**config.mk**
```make
export PLATFORM = asap7
export DESIGN_NAME = lock_chamber_ctrl_flat
export DESIGN_NICKNAME = d
export VERILOG_FILES = /design/src/rtl/lock_chamber_if.sv /design/src/rtl/lock_chamber_ctrl.sv /design/src/flat_wrapper.sv
export SDC_FILE = /design/constraint.sdc
export NUM_CORES = 1
export LEC_CHECK = 0
export BUFFER_PORTS_ARGS = -buffer_cell BUFx2_ASAP7_75t_R
export CORE_MARGIN = 1
export CORE_UTILIZATION = 63
export CORNER = BC
export CTS_CLUSTER_SIZE = 10
export DETAILED_ROUTE_END_ITERATION = 6
export PLACE_DENSITY_LB_ADDON = 0.2
export SLEW_MARGIN = 20
export SYNTH_ARGS = -nofsm -noshare
export SYNTH_HDL_FRONTEND = slang
export SYNTH_SLANG_ARGS = --single-unit
```
**constraint.sdc**
```tcl
# times in ps, capacitances in fF
create_clock -name clk -period 460 [get_ports clk]
set_clock_uncertainty 5 [all_clocks]
set_input_delay 46 -clock clk [delete_from_list [all_inputs] [get_ports clk]]
set_output_delay 46 -clock clk [all_outputs]
set_load 2 [all_outputs]
```
**src/rtl/lock_chamber_if.sv**
```systemverilog
// lock_chamber_if: operator/sensor inputs and door, LED, level and state outputs of the lock chamber controller
interface lock_chamber_if #(parameter int LEVEL_W = 16);
  logic tick;
  logic outer_arrival;
  logic inner_arrival;
  logic outer_door_req;
  logic inner_door_req;
  logic auto_mode;
  logic manual_fill;
  logic manual_drain;
  logic [LEVEL_W-1:0] water_level;
  logic outer_openable;
  logic inner_openable;
  logic outer_door_open;
  logic inner_door_open;
  logic outer_led;
  logic inner_led;
  logic [2:0] state;
  logic reject;
  modport master (
    output tick, outer_arrival, inner_arrival, outer_door_req, inner_door_req,
           auto_mode, manual_fill, manual_drain,
    input  water_level, outer_openable, inner_openable, outer_door_open, inner_door_open,
           outer_led, inner_led, state, reject
  );
  modport slave (
    input  tick, outer_arrival, inner_arrival, outer_door_req, inner_door_req,
           auto_mode, manual_fill, manual_drain,
    output water_level, outer_openable, inner_openable, outer_door_open, inner_door_open,
           outer_led, inner_led, state, reject
  );
endinterface

```
**src/rtl/lock_chamber_ctrl.sv**
```systemverilog
// lock_chamber_ctrl: single-chamber gondola lock with two interlocked doors and a tick-driven water level model
module lock_chamber_ctrl #(
  parameter int LEVEL_W     = 16,
  parameter int OUTER_LEVEL = 2800,
  parameter int INNER_LEVEL = 5600,
  parameter int TOLERANCE   = 168,
  parameter int FILL_STEP   = 350,
  parameter int DRAIN_STEP  = 400,
  parameter int ARR_DELAY   = 5,
  parameter int DOOR_TIME   = 3,
  parameter int DEPT_DELAY  = 5,
  parameter int TIMER_W     = 8
) (
  input logic clk,
  input logic reset,
  lock_chamber_if.slave bus
);
  typedef enum logic [2:0] {IDLE, ARRIVE, ENTER, EQUALIZE, EXIT} state_t;
  localparam logic [LEVEL_W-1:0] OUT = LEVEL_W'(OUTER_LEVEL);
  localparam logic [LEVEL_W-1:0] INN = LEVEL_W'(INNER_LEVEL);
  localparam logic [LEVEL_W:0] OUT1 = (LEVEL_W+1)'(OUTER_LEVEL);
  localparam logic [LEVEL_W:0] INN1 = (LEVEL_W+1)'(INNER_LEVEL);
  localparam logic [LEVEL_W:0] TOL1 = (LEVEL_W+1)'(TOLERANCE);
  localparam logic [LEVEL_W:0] FILL1 = (LEVEL_W+1)'(FILL_STEP);
  localparam logic [LEVEL_W:0] DRAIN1 = (LEVEL_W+1)'(DRAIN_STEP);
  localparam logic [TIMER_W-1:0] ARR_T = TIMER_W'(ARR_DELAY);
  localparam logic [TIMER_W-1:0] DOOR_T = TIMER_W'(DOOR_TIME);
  localparam logic [TIMER_W-1:0] DEPT_T = TIMER_W'(DEPT_DELAY);
  state_t st;
  logic dir;
  logic [TIMER_W-1:0] timer, tinc;
  logic [LEVEL_W-1:0] level, filled, drained;
  logic [LEVEL_W:0] fill_v, drain_v;
  logic arr_req, dep_req, arr_ok, dep_ok, any_req, go, do_fill, do_drain, frozen;
  assign bus.water_level = level;
  assign bus.state = st;
  assign bus.outer_openable = {1'b0, level} <= OUT1 + TOL1;
  assign bus.inner_openable = {1'b0, level} + TOL1 >= INN1;
  // dir=0: gondola travels outer->inner, dir=1: inner->outer
  always_comb begin
    tinc = &timer ? timer : timer + 1'b1;
    arr_req = dir ? bus.inner_door_req : bus.outer_door_req;
    dep_req = dir ? bus.outer_door_req : bus.inner_door_req;
    arr_ok = dir ? bus.inner_openable : bus.outer_openable;
    dep_ok = dir ? bus.outer_openable : bus.inner_openable;
    any_req = bus.outer_door_req | bus.inner_door_req;
    go = st == IDLE     ? bus.outer_arrival | bus.inner_arrival :
         st == ARRIVE   ? arr_req & (tinc >= ARR_T) & arr_ok :
         st == ENTER    ? tinc >= DOOR_T :
         st == EQUALIZE ? dep_req & dep_ok :
         st == EXIT     ? tinc >= DEPT_T : 1'b1;
    fill_v = {1'b0, level} + FILL1;
    drain_v = {1'b0, level} - DRAIN1;
    filled = fill_v > INN1 ? INN : fill_v[LEVEL_W-1:0];
    drained = {1'b0, level} < OUT1 + DRAIN1 ? OUT : drain_v[LEVEL_W-1:0];
    do_fill = bus.auto_mode ? (st == ARRIVE & dir) | (st == EQUALIZE & ~dir) : bus.manual_fill & ~bus.manual_drain;
    do_drain = bus.auto_mode ? (st == ARRIVE & ~dir) | (st == EQUALIZE & dir) : bus.manual_drain & ~bus.manual_fill;
    frozen = bus.outer_door_open | bus.inner_door_open;
  end
  always_ff @(posedge clk) begin
    if (reset) begin
      st <= IDLE;
      dir <= 1'b0;
      timer <= '0;
      level <= OUT;
      bus.outer_door_open <= 1'b0;
      bus.inner_door_open <= 1'b0;
      bus.outer_led <= 1'b0;
      bus.inner_led <= 1'b0;
      bus.reject <= 1'b0;
    end else begin
      bus.reject <= bus.tick & any_req & ~go;
      if (bus.tick) begin
        if (!frozen) level <= do_fill ? filled : do_drain ? drained : level;
        timer <= go ? '0 : tinc;
        if (go) begin
          case (st)
            IDLE: begin
              st <= ARRIVE;
              dir <= ~bus.outer_arrival;
              bus.outer_led <= bus.outer_arrival;
              bus.inner_led <= ~bus.outer_arrival;
            end
            ARRIVE: begin
              st <= ENTER;
              bus.outer_door_open <= ~dir;
              bus.inner_door_open <= dir;
              bus.outer_led <= 1'b1;
              bus.inner_led <= 1'b1;
            end
            ENTER: begin
              st <= EQUALIZE;
              bus.outer_door_open <= 1'b0;
              bus.inner_door_open <= 1'b0;
            end
            EQUALIZE: begin
              st <= EXIT;
              bus.outer_door_open <= dir;
              bus.inner_door_open <= ~dir;
              bus.outer_led <= dir;
              bus.inner_led <= ~dir;
            end
            default: begin
              st <= IDLE;
              bus.outer_door_open <= 1'b0;
              bus.inner_door_open <= 1'b0;
              bus.outer_led <= 1'b0;
              bus.inner_led <= 1'b0;
            end
          endcase
        end
      end
    end
  end
endmodule

```
**src/flat_wrapper.sv**
```systemverilog
// flat-port wrapper written by rule: the top's interface ports become plain ports
module lock_chamber_ctrl_flat 
#(
  parameter int LEVEL_W     = 16,
  parameter int OUTER_LEVEL = 2800,
  parameter int INNER_LEVEL = 5600,
  parameter int TOLERANCE   = 168,
  parameter int FILL_STEP   = 350,
  parameter int DRAIN_STEP  = 400,
  parameter int ARR_DELAY   = 5,
  parameter int DOOR_TIME   = 3,
  parameter int DEPT_DELAY  = 5,
  parameter int TIMER_W     = 8
)
  (clk, reset, bus_tick, bus_outer_arrival, bus_inner_arrival, bus_outer_door_req, bus_inner_door_req, bus_auto_mode, bus_manual_fill, bus_manual_drain, bus_water_level, bus_outer_openable, bus_inner_openable, bus_outer_door_open, bus_inner_door_open, bus_outer_led, bus_inner_led, bus_state, bus_reject);
  lock_chamber_if #(.LEVEL_W(LEVEL_W)) bus_i ();
  input logic clk;
  input logic reset;
  input wire logic [$bits(bus_i.tick)-1:0] bus_tick;
  input wire logic [$bits(bus_i.outer_arrival)-1:0] bus_outer_arrival;
  input wire logic [$bits(bus_i.inner_arrival)-1:0] bus_inner_arrival;
  input wire logic [$bits(bus_i.outer_door_req)-1:0] bus_outer_door_req;
  input wire logic [$bits(bus_i.inner_door_req)-1:0] bus_inner_door_req;
  input wire logic [$bits(bus_i.auto_mode)-1:0] bus_auto_mode;
  input wire logic [$bits(bus_i.manual_fill)-1:0] bus_manual_fill;
  input wire logic [$bits(bus_i.manual_drain)-1:0] bus_manual_drain;
  output wire logic [$bits(bus_i.water_level)-1:0] bus_water_level;
  output wire logic [$bits(bus_i.outer_openable)-1:0] bus_outer_openable;
  output wire logic [$bits(bus_i.inner_openable)-1:0] bus_inner_openable;
  output wire logic [$bits(bus_i.outer_door_open)-1:0] bus_outer_door_open;
  output wire logic [$bits(bus_i.inner_door_open)-1:0] bus_inner_door_open;
  output wire logic [$bits(bus_i.outer_led)-1:0] bus_outer_led;
  output wire logic [$bits(bus_i.inner_led)-1:0] bus_inner_led;
  output wire logic [$bits(bus_i.state)-1:0] bus_state;
  output wire logic [$bits(bus_i.reject)-1:0] bus_reject;
  assign bus_i.tick = bus_tick;
  assign bus_i.outer_arrival = bus_outer_arrival;
  assign bus_i.inner_arrival = bus_inner_arrival;
  assign bus_i.outer_door_req = bus_outer_door_req;
  assign bus_i.inner_door_req = bus_inner_door_req;
  assign bus_i.auto_mode = bus_auto_mode;
  assign bus_i.manual_fill = bus_manual_fill;
  assign bus_i.manual_drain = bus_manual_drain;
  assign bus_water_level = bus_i.water_level;
  assign bus_outer_openable = bus_i.outer_openable;
  assign bus_inner_openable = bus_i.inner_openable;
  assign bus_outer_door_open = bus_i.outer_door_open;
  assign bus_inner_door_open = bus_i.inner_door_open;
  assign bus_outer_led = bus_i.outer_led;
  assign bus_inner_led = bus_i.inner_led;
  assign bus_state = bus_i.state;
  assign bus_reject = bus_i.reject;
  lock_chamber_ctrl #(.LEVEL_W(LEVEL_W), .OUTER_LEVEL(OUTER_LEVEL), .INNER_LEVEL(INNER_LEVEL), .TOLERANCE(TOLERANCE), .FILL_STEP(FILL_STEP), .DRAIN_STEP(DRAIN_STEP), .ARR_DELAY(ARR_DELAY), .DOOR_TIME(DOOR_TIME), .DEPT_DELAY(DEPT_DELAY), .TIMER_W(TIMER_W)) u_core (.clk(clk), .reset(reset), .bus(bus_i));
endmodule
```
==> summary.txt, run 1 <==
Clock tree
  • Reg clk slew, reported paths: 27 ps
  • Num CTS Buffers: 5
  • Hold Buf Count CTS: 0
  • Root buf cell: BUFx2
  • CTS resizes: 0
  • CTS sink count: 32
  • H-tree depth: 2
  • Maximum root-to-sink buffer count: 2
  • CTS tree: built
  • Clock latency reported for the late side of the worst-skew pair: a little over 40 ps
  • Postcts setup bufs: 0

Routing
  • DRT iter0 DRCs: 37
  • WL/cell: 1.84 um
  • M4 Routed Length: 78 um
  • Router iterations before antenna repair: 6
  • WL M3: 381 um
  • DRT M2 WL: 239 um
  • Drt total wl: 729 um
  • Post-DRT Antenna Nets: 0
  • DRC viols: 0
  • Routed via count: 2923
  • Via/cell ratio: 7.36

Timing
  • Final max-slew violation count: 0
  • RSZ-0062 raised after global routing: false
  • Worst-Margin Slew: 98.4 ps
  • Final Hold Violating Endpoints: 0
  • Min Tclk post-route: between 300 and 400 ps
  • Final period utilization: 0.693
  • Slew headroom: 0.693
  • Fmax: between 3 and 4 GHz
  • Final setup fails: 0
  • Fin Setup TNS: 0 ps

Worst setup path
  • Critical Path AT: ~350 ps
  • Reg2reg setup slack: around 140 ps
  • CP endpoint kind: flop
  • CP required: 487 ps
  • Max FO, Critical Path: 12
  • Crit Path Class: reg2reg
  • CP Launch Type: flop

Logic synthesis
  • Number of synthesized register bits: 32
  • Sequential share of the synthesized area: 0.258
  • Largest family of logic cells by synthesized area: simple AND/OR/NAND/NOR gates
  • Netlist cell types: 32
  • Post-synthesis compound-gate area fraction: 0.289
  • Fraction of synthesized cell area in xor and xnor cells: 0.0488
  • Simple-gate share of the synthesized area: 0.299
  • Area leader, netlist: DFFHQNx1
  • Dominant synthesized flop cell: DFFHQNx1
  • Most numerous cell in the Yosys netlist: INVx1
  • Synth area leaders: DFFHQNx1 26%, AO21x1 8.0%, AND2x2 5.3%
  • Adder-cell share of the synthesized area: 0
  • Commonest cells post-synth: 41 x INVx1, 33 x AO21x1, 32 x DFFHQNx1
  • Synth warn: 1
  • Post-Syn Instances: 322
  • Post-synth top area share: 0.258
  • Syn Nets: 332
  • Syn_area_per_cell: 0.112 um2
  • Post-Syn Area: 36.2 um2
  • FFs w/ async S/R, synth: 0

Layout
  • Inserted Diodes: 0
  • Non-Filler Instances: 397
  • Multi-input logic area: 23.1 um2
  • Syn-to-layout area delta: 9.88%
  • Final core occ: 0.726
  • Share of cells above drive strength 1: 0.327
  • Fill cell count: 324
  • # nets final: roughly 350
  • Sequential cell area: a little over 9 um2

Min path
  • Hold Path Class: in2reg

Power
  • Tot Pwr: approximately 0.36 mW
  • P_leak: 26.8 nW
  • Power per cell area: 8990 nW/um2
  • Max IR drop VDD: 2.65 mV

Flow run
  • Max Cap Violations: 0

Global route
  • Global-route wire length before repair: 1.18 mm
  • Pin count of the biggest net entering global routing: 22
  • Vias in the first global route: 2610
  • Overall Global Routing Usage: 0.101
  • GR Overflow Total: 0

Placement
  • Placed Instances: 389
  • Port-buffer cells: 34
  • Dpl hpwl: 538 um
  • GPL Wtd Cong: 0.585

Floorplanning
  • Die Wd: 9.58 um
  • Die H: 9.58 um
  • Core area: 54.7 um2
  • # rows: 27
  • Initial Util: 0.661
  • Die area: 91.7 um2
  • Top Ports: 36

Run status
  • Status: completed
==> placed cells by master, fill, tap and decap left out <==
master,instances
OR3x1,22
AND2x2,22
NAND2x1,16
AO21x2,1
XOR2x2,2
TIELOx1,1
AND4x1,3
DFFHQNx1,32
INVx2,2
NOR2x1,16
OA33x2,1
AO32x1,9
AOI21x1,6
AOI221x1,2
NOR3x1,1
OR4x1,5
OR2x2,12
AND3x1,18
AO21x1,33
AOI211x1,2
OA21x2,13
AO221x1,9
INVx5,1
OR5x1,2
INVx1,41
BUFx2,39
AOI22x1,2
BUFx24,2
OAI21x1,7
XNOR2x2,9
OAI22x1,1
OA211x2,8
AND5x1,3
==> sequential cells by signal (all words and copies together), names as in the netlist <==
signal,cells
u_core.timer,8
u_core.bus.water_level,15
u_core.bus.reject,1
u_core.bus.outer_led,1
u_core.bus.outer_door_open,1
u_core.dir,1
u_core.bus.inner_led,1
u_core.bus.state,3
u_core.bus.inner_door_open,1
==> final timing paths <==
check | startpoint | to | cells past startpoint
worst max-delay path | u_core.bus.water_level[8]$_SDFFE_PP0P_ | u_core.bus.inner_door_open$_SDFFE_PP0P_ | 8
worst min-delay path | bus_outer_door_req | u_core.bus.reject$_SDFF_PP0_ | 2
worst max register to register | u_core.bus.water_level[8]$_SDFFE_PP0P_ | u_core.bus.inner_door_open$_SDFFE_PP0P_ | 8
worst min register to register | u_core.timer[6]$_SDFFE_PP0P_ | u_core.timer[6]$_SDFFE_PP0P_ | 1
==> cells by family (layout without fill, tap and decap cells) <==
group,Yosys count,count (layout)
compound gates,94,94
xor+xnor,11,11
buf+inv,64,85
flops,32,32
other cells,1,1
simple gates,120,120
==> power by group <==
part	internal (mW)	switching (mW)
sequential	0.115	0.0141
clock	0.0744	0.0452
combinational	0.0524	0.0560
==> worst max-delay path: stages (launching register included) <==
cell and delay [ps]:
DFFHQNx1 58, OR2x2 33, OR4x1 32, OR5x1 38, AO21x1 21, AO221x1 25, AOI221x1 45, AND5x1 38
AO21x1 12
==> layer usage <==
| layer | track usage | up-vias | part of all wire |
|---|---|---|---|
| M2 | 0.201 | 1516 | 0.33 |
| M5 | 0.0305 | 0 | 0.040 |
| M7 | 0 | - | 0 |
| M3 | 0.225 | 211 | 0.52 |
| M1 | - | 1161 | - |
| M6 | 0 | 0 | 0 |
| M4 | 0.0324 | 35 | 0.11 |
==> metrics by stage <==
stage / instance area [um2] / hold WS (ps) / setup slack (ps)
after floorplan: 36.2 / 34.6 / 170
after detailed placement: 38.4 / 36.3 / 145
final: 39.7 / 16.3 / 141
after CTS: 39.7 / 15.6 / 145
after global routing: 39.7 / 12.9 / 134
after global placement: 38.4 / 36.4 / 148
==> layout make-up <==
type	instances	share of cell area
clock buffers	7	0.0312
tie cells	1	0.00110
inverters	43	0.0481
flip-flops and latches	32	0.235
clock inverters	1	0.00257
multi-input cells	225	0.580
repair buffers	34	0.0624
well taps	54	0.0396
Note: power is estimated with default switching activity, not from simulation.
==> inputs of run 2 (changes only) <==
- CORE_UTILIZATION: 63 -> 59
- clock period: 460 -> 320 ps (I/O delays scaled with it)
==> run 2 against run 1 <==
Effect of this change:
- flip-flop and latch count is the same
- global-route usage shrank 0.65 points
- sequential share of layout area shrank 0.15 points
- clock power shrank 21%
- total power grew 25%
- critical path depth is the same
- count of clock-buffer cells in the layout is the same
- largest cell class unchanged
- cell area grew 0.66%
- utilization shrank 4.6 points
- setup slack lost 110 ps
- sequential power grew 37%
- largest power group unchanged
==> summary.txt, run 2 (synthesis gave the netlist of run 1 again) <==
Run status
  • Status: completed

Worst setup path
  • CP required: 355 ps
  • R2R depth: 8
  • Max FO, Critical Path: 11
  • CP Launch Type: flop
  • RR Endpoint: u_core.timer[4]$_SDFFE_PP0P_
  • CP endpoint kind: flop
  • Crit Path Class: reg2reg
  • Reg2reg setup slack: 29 ps
  • Critical Path AT: 326 ps
  • FF-to-FF Start: u_core.bus.water_level[8]$_SDFFE_PP0P_

Global route
  • Global-route wire length before repair: 1.21 mm
  • Pin count of the biggest net entering global routing: 22
  • Overall Global Routing Usage: 0.0949
  • Vias in the first global route: about 2.7k
  • GR Overflow Total: 0

Floorplanning
  • # rows: 28
  • Core area: slightly below 60 um2
  • Die area: 96.6 um2
  • Initial Util: 0.615
  • Die H: 9.83 um
  • Top Ports: 36
  • Die Wd: 9.83 um

Clock tree
  • Root buf cell: BUFx2
  • CTS resizes: 0
  • Reg clk slew, reported paths: 24 ps
  • Maximum root-to-sink buffer count: 2
  • Num CTS Buffers: 5
  • H-tree depth: 2
  • Postcts setup bufs: 0
  • CTS sink count: 32
  • Clock latency reported for the late side of the worst-skew pair: roughly 39 ps
  • Hold Buf Count CTS: 0
  • CTS tree: built

Timing
  • Final Hold Violating Endpoints: 0
  • Final setup fails: 0
  • Slew headroom: 0.771
  • Worst-Margin Slew: ~73 ps
  • RSZ-0062 raised after global routing: false
  • Setup WS post-layout: 28.8 ps
  • Final period utilization: 0.910
  • Fmax: between 3 and 4 GHz
  • Fin Setup TNS: 0 ps
  • Min Tclk post-route: 291 ps
  • Final max-slew violation count: 0

Power
  • Max IR drop VDD: 2.74 mV
  • Tot Pwr: 0.446 mW
  • Power per cell area: 11100 nW/um2
  • P_leak: 27.0 nW

Routing
  • Router iterations before antenna repair: 4
  • WL/cell: approximately 1.9 um
  • DRT iter0 DRCs: 76
  • Drt total wl: 759 um
  • WL M3: between 300 and 400 um
  • M4 Routed Length: 110 um
  • Routed via count: between 3k and 4k
  • DRT M2 WL: 288 um
  • DRC viols: 0
  • Via/cell ratio: 7.40
  • Post-DRT Antenna Nets: 0

Placement
  • Port-buffer cells: 34
  • Pre-CTS setup slack: 30.3 ps
  • GPL Wtd Cong: 0.546
  • Placed inst area: 39.3 um2
  • Dpl hpwl: 574 um

Flow run
  • Max Cap Violations: 0

Layout
  • Most frequent cells in the layout: 41 x INVx1, 39 x BUFx2, 33 x AO21x1
  • Inserted Diodes: 0
  • Largest register FFs: 15
  • Share of cells above drive strength 1: 0.346
  • Design area: about 40 um2
  • Syn-to-layout area delta: 10.6%
  • # nets final: between 300 and 400
  • Commonest non-fill, non-tap cell in the layout: INVx1

Min path
  • Endpoint, Worst Hold: u_core.bus.reject$_SDFF_PP0_
  • Hold Path Class: in2reg
  • Hold path depth: 2
  • Hold Path Origin: bus_outer_door_req
run 2: stage by stage:
stage | utilization | hold WS [ps] | cells
after floorplan | - | 32.1 | 322
after global placement | 0.669 | 35.9 | 401
after detailed placement | 0.669 | 36.0 | 401
after CTS | 0.681 | 3.76 | 409
after global routing | 0.681 | 2.36 | 409
final | 0.681 | 4.09 | 409
run 2: area by class of cell:
class                           instances  area, um2
Fill cell                             361       18.8
Timing Repair Buffer                   44       3.35
Clock buffer                            7      0.598
Tie cell                                1     0.0437
Sequential cell                        32       9.33
Tap cell                               56       1.63
Clock inverter                          1     0.0729
Inverter                               43       1.91
Multi-Input combinational cell        225       23.1
run 2: routing by layer:
metal	track usage	share of wire
M2	0.233	0.38
M3	0.173	0.45
M4	0.0316	0.14
M5	0.0260	0.025
M7	0	0
M6	0	0
run 2: worst max path at each step:
stage,endpoint,cells past startpoint,slack [ps],start
2_1_floorplan,u_core.timer[4]$_SDFFE_PP0P_,11,30,u_core.bus.water_level[7]$_SDFFE_PP1P_
3_3_place_gp,u_core.timer[4]$_SDFFE_PP0P_,8,35,u_core.bus.water_level[8]$_SDFFE_PP0P_
3_5_place_dp,u_core.timer[4]$_SDFFE_PP0P_,8,30,u_core.bus.water_level[8]$_SDFFE_PP0P_
4_1_cts,u_core.timer[4]$_SDFFE_PP0P_,8,32,u_core.bus.water_level[8]$_SDFFE_PP0P_
5_1_grt,u_core.timer[4]$_SDFFE_PP0P_,8,24,u_core.bus.water_level[7]$_SDFFE_PP1P_
6_report,u_core.timer[4]$_SDFFE_PP0P_,8,29,u_core.bus.water_level[8]$_SDFFE_PP0P_
run 2: power by group:
group          total, mW  switching, mW  internal (mW)
registers          0.177         0.0116          0.165
logic              0.174         0.0920         0.0820
clock network     0.0944         0.0567         0.0377
total              0.446          0.160          0.285
run 2: worst max-delay path, stage by stage, from the launching register on:
cell	delay [ps]
DFFHQNx1	41
OR2x2	27
OR4x1	33
OR5x1	39
AO21x1	20
AO221x1	25
AO221x1	42
OA211x2	39
AO21x2	18
==> inputs of run 3 (changes only) <==
- BUFFER_PORTS_ARGS: -buffer_cell BUFx2_ASAP7_75t_R -> unset
- CORE_UTILIZATION: 59 -> 55
- DONT_BUFFER_PORTS: unset -> 1
==> run 3 against run 2 <==
Effect of this change:
- critical path depth unchanged
- maximum frequency down 0.25%
- cell count is 6.1% lower
- critical path type unchanged
- register-to-register slack about the same
- hold slack lost 2.6 ps
- highest routed layer unchanged
- global-route usage about the same
==> summary.txt, run 3 (synthesis gave the netlist of run 1 again) <==
Power
  • NetSw: 0.152 mW
  • Power per cell area: 11500 nW/um2
  • Sequential Power Share: 0.404
  • Comb pwr share: 0.372
  • Switching Fraction: 0.345
  • Tot Pwr: 0.439 mW
  • Clock share of power: 0.225
  • Int Pwr: 0.288 mW
  • Max IR drop VDD: 1.97 mV
  • P_leak: 25.4 nW

Worst setup path
  • Max FO, Critical Path: 11
  • Critical Path AT: 318 ps
  • CP endpoint kind: flop
  • Crit Path Class: reg2reg
  • CP Launch Type: flop
  • CP required: 346 ps

Run status
  • Status: completed

Clock tree
  • Maximum root-to-sink buffer count: 2
  • Postcts setup bufs: 0
  • Clock latency reported for the late side of the worst-skew pair: 38 ps
  • CTS tree: built
  • CTS sink count: 32
  • Num CTS Buffers: 5
  • Reg clk slew, reported paths: roughly 23 ps
  • H-tree depth: 2
  • Root buf cell: BUFx2

Placement
  • Dpl hpwl: ~560 um
  • Port-buffer cells: 0
  • GPL Wtd Cong: 0.573
  • Placed Instances: 370
  • Pre-CTS setup slack: 33.0 ps

Routing
  • Router iterations before antenna repair: 3
  • Via/cell ratio: ~7.5
  • WL/cell: approximately 2.0 um
  • DRT iter0 DRCs: 44
  • Drt total wl: 753 um
  • Post-DRT Antenna Nets: 0
  • Routed via count: between 2k and 3k
  • DRC viols: 0

Timing
  • Final Hold Violating Endpoints: 0
  • Final setup fails: 0
  • Setup WS post-layout: 28.1 ps
  • Final period utilization: 0.912
  • Fmax: roughly 3.4 GHz
  • RSZ-0062 raised after global routing: false
  • Min Tclk post-route: a little under 300 ps
  • Fin Setup TNS: 0 ps
  • Worst-Margin Slew: 84.6 ps
  • Slew headroom: 0.735
  • Final max-slew violation count: 0

Global route
  • Global-route wire length before repair: approximately 1.2 mm
  • Pin count of the biggest net entering global routing: 18
  • Overall Global Routing Usage: 0.0945
  • GR Overflow Total: 0
  • Vias in the first global route: 2584

Flow run
  • Max Cap Violations: 0

Floorplanning
  • Top Ports: 36
  • Die H: 10.1 um
  • Initial Util: 0.574
  • Core area: 63.0 um2
  • Die area: around 100 um2
  • Die Wd: between 10 and 15 um
  • # rows: 29

Min path
  • Hold Path Class: in2reg

Layout
  • # nets final: 336
  • Share of cells above drive strength 1: 0.291
  • Final core occ: 0.606
  • Syn-to-layout area delta: 5.56%
  • Non-Filler Instances: 384
  • Commonest non-fill, non-tap cell in the layout: INVx1
  • Inserted Diodes: 0
  • Fill cell count: 367
  • Most frequent cells in the layout: 41 x INVx1, 33 x AO21x1, 32 x DFFHQNx1
  • Largest register FFs: 15
[run 3: worst paths after layout]
| check | from | endpoint | slack (ps) | cells after the start |
|---|---|---|---|---|
| min | reset | u_core.bus.water_level[5]$_SDFFE_PP1P_ | 2 | 2 |
| max | u_core.bus.water_level[9]$_SDFFE_PP1P_ | u_core.bus.state[0]$_SDFFE_PP0P_ | 28 | 8 |
| max reg2reg | u_core.bus.water_level[9]$_SDFFE_PP1P_ | u_core.bus.state[0]$_SDFFE_PP0P_ | 28 | 8 |
| min reg2reg | u_core.timer[6]$_SDFFE_PP0P_ | u_core.timer[6]$_SDFFE_PP0P_ | 37 | 1 |
[run 3: critical path, cell delays in order (launching register included)]
cell and delay (ps):
DFFHQNx1 62, OR4x1 38, OR5x1 38, AO21x1 21
AO221x1 25, AO221x1 41, OR3x1 28, AOI21x1 8
BUFx2 16
[run 3: layout make-up]
| type | count | area (um2) | share of cell area |
|---|---|---|---|
| Clock buffer | 7 | 0.671 | 0.0176 |
| Tie cell | 1 | 0.0437 | 0.00115 |
| Timing Repair Buffer | 18 | 1.47 | 0.0386 |
| Inverter | 43 | 1.91 | 0.0500 |
| Tap cell | 58 | 1.69 | 0.0443 |
| Sequential cell | 32 | 9.33 | 0.244 |
| Multi-Input combinational cell | 225 | 23.1 | 0.604 |
[run 3: stage by stage]
step | hold slack (ps) | cell area (um2)
after floorplan | 32.1 | 36.2
after global routing | 0.411 | 38.2
after detailed placement | 23.8 | 37.0
after CTS | 0.561 | 38.2
final | 1.50 | 38.2
after global placement | 23.8 | 37.0
[run 3: what timing repair did]
item / CTS / global route
hold buffers: 7 / 0
hold endpoints to repair: 18 / 0
gates resized for setup: 0 / 0
[run 3: power by group through the flow]
stage | logic, mW | registers, mW | clock network (mW)
after CTS | 0.163 | 0.177 | 0.0995
after global routing | 0.170 | 0.178 | 0.104
after global placement | 0.158 | 0.183 | 0
final | 0.163 | 0.177 | 0.0987
after detailed placement | 0.158 | 0.184 | 0
after floorplan | 0.158 | 0.177 | 0
[run 3: metal layers]
layer | vias to the layer above | GRT usage | wire (um)
M3 | 209 | 0.198 | 382
M4 | 35 | 0.0255 | 84
M2 | 1502 | 0.207 | 254
M5 | 0 | 0.0245 | 31
M1 | 1128 | - | -
M7 | - | 0 | 0
M6 | 0 | 0 | 0
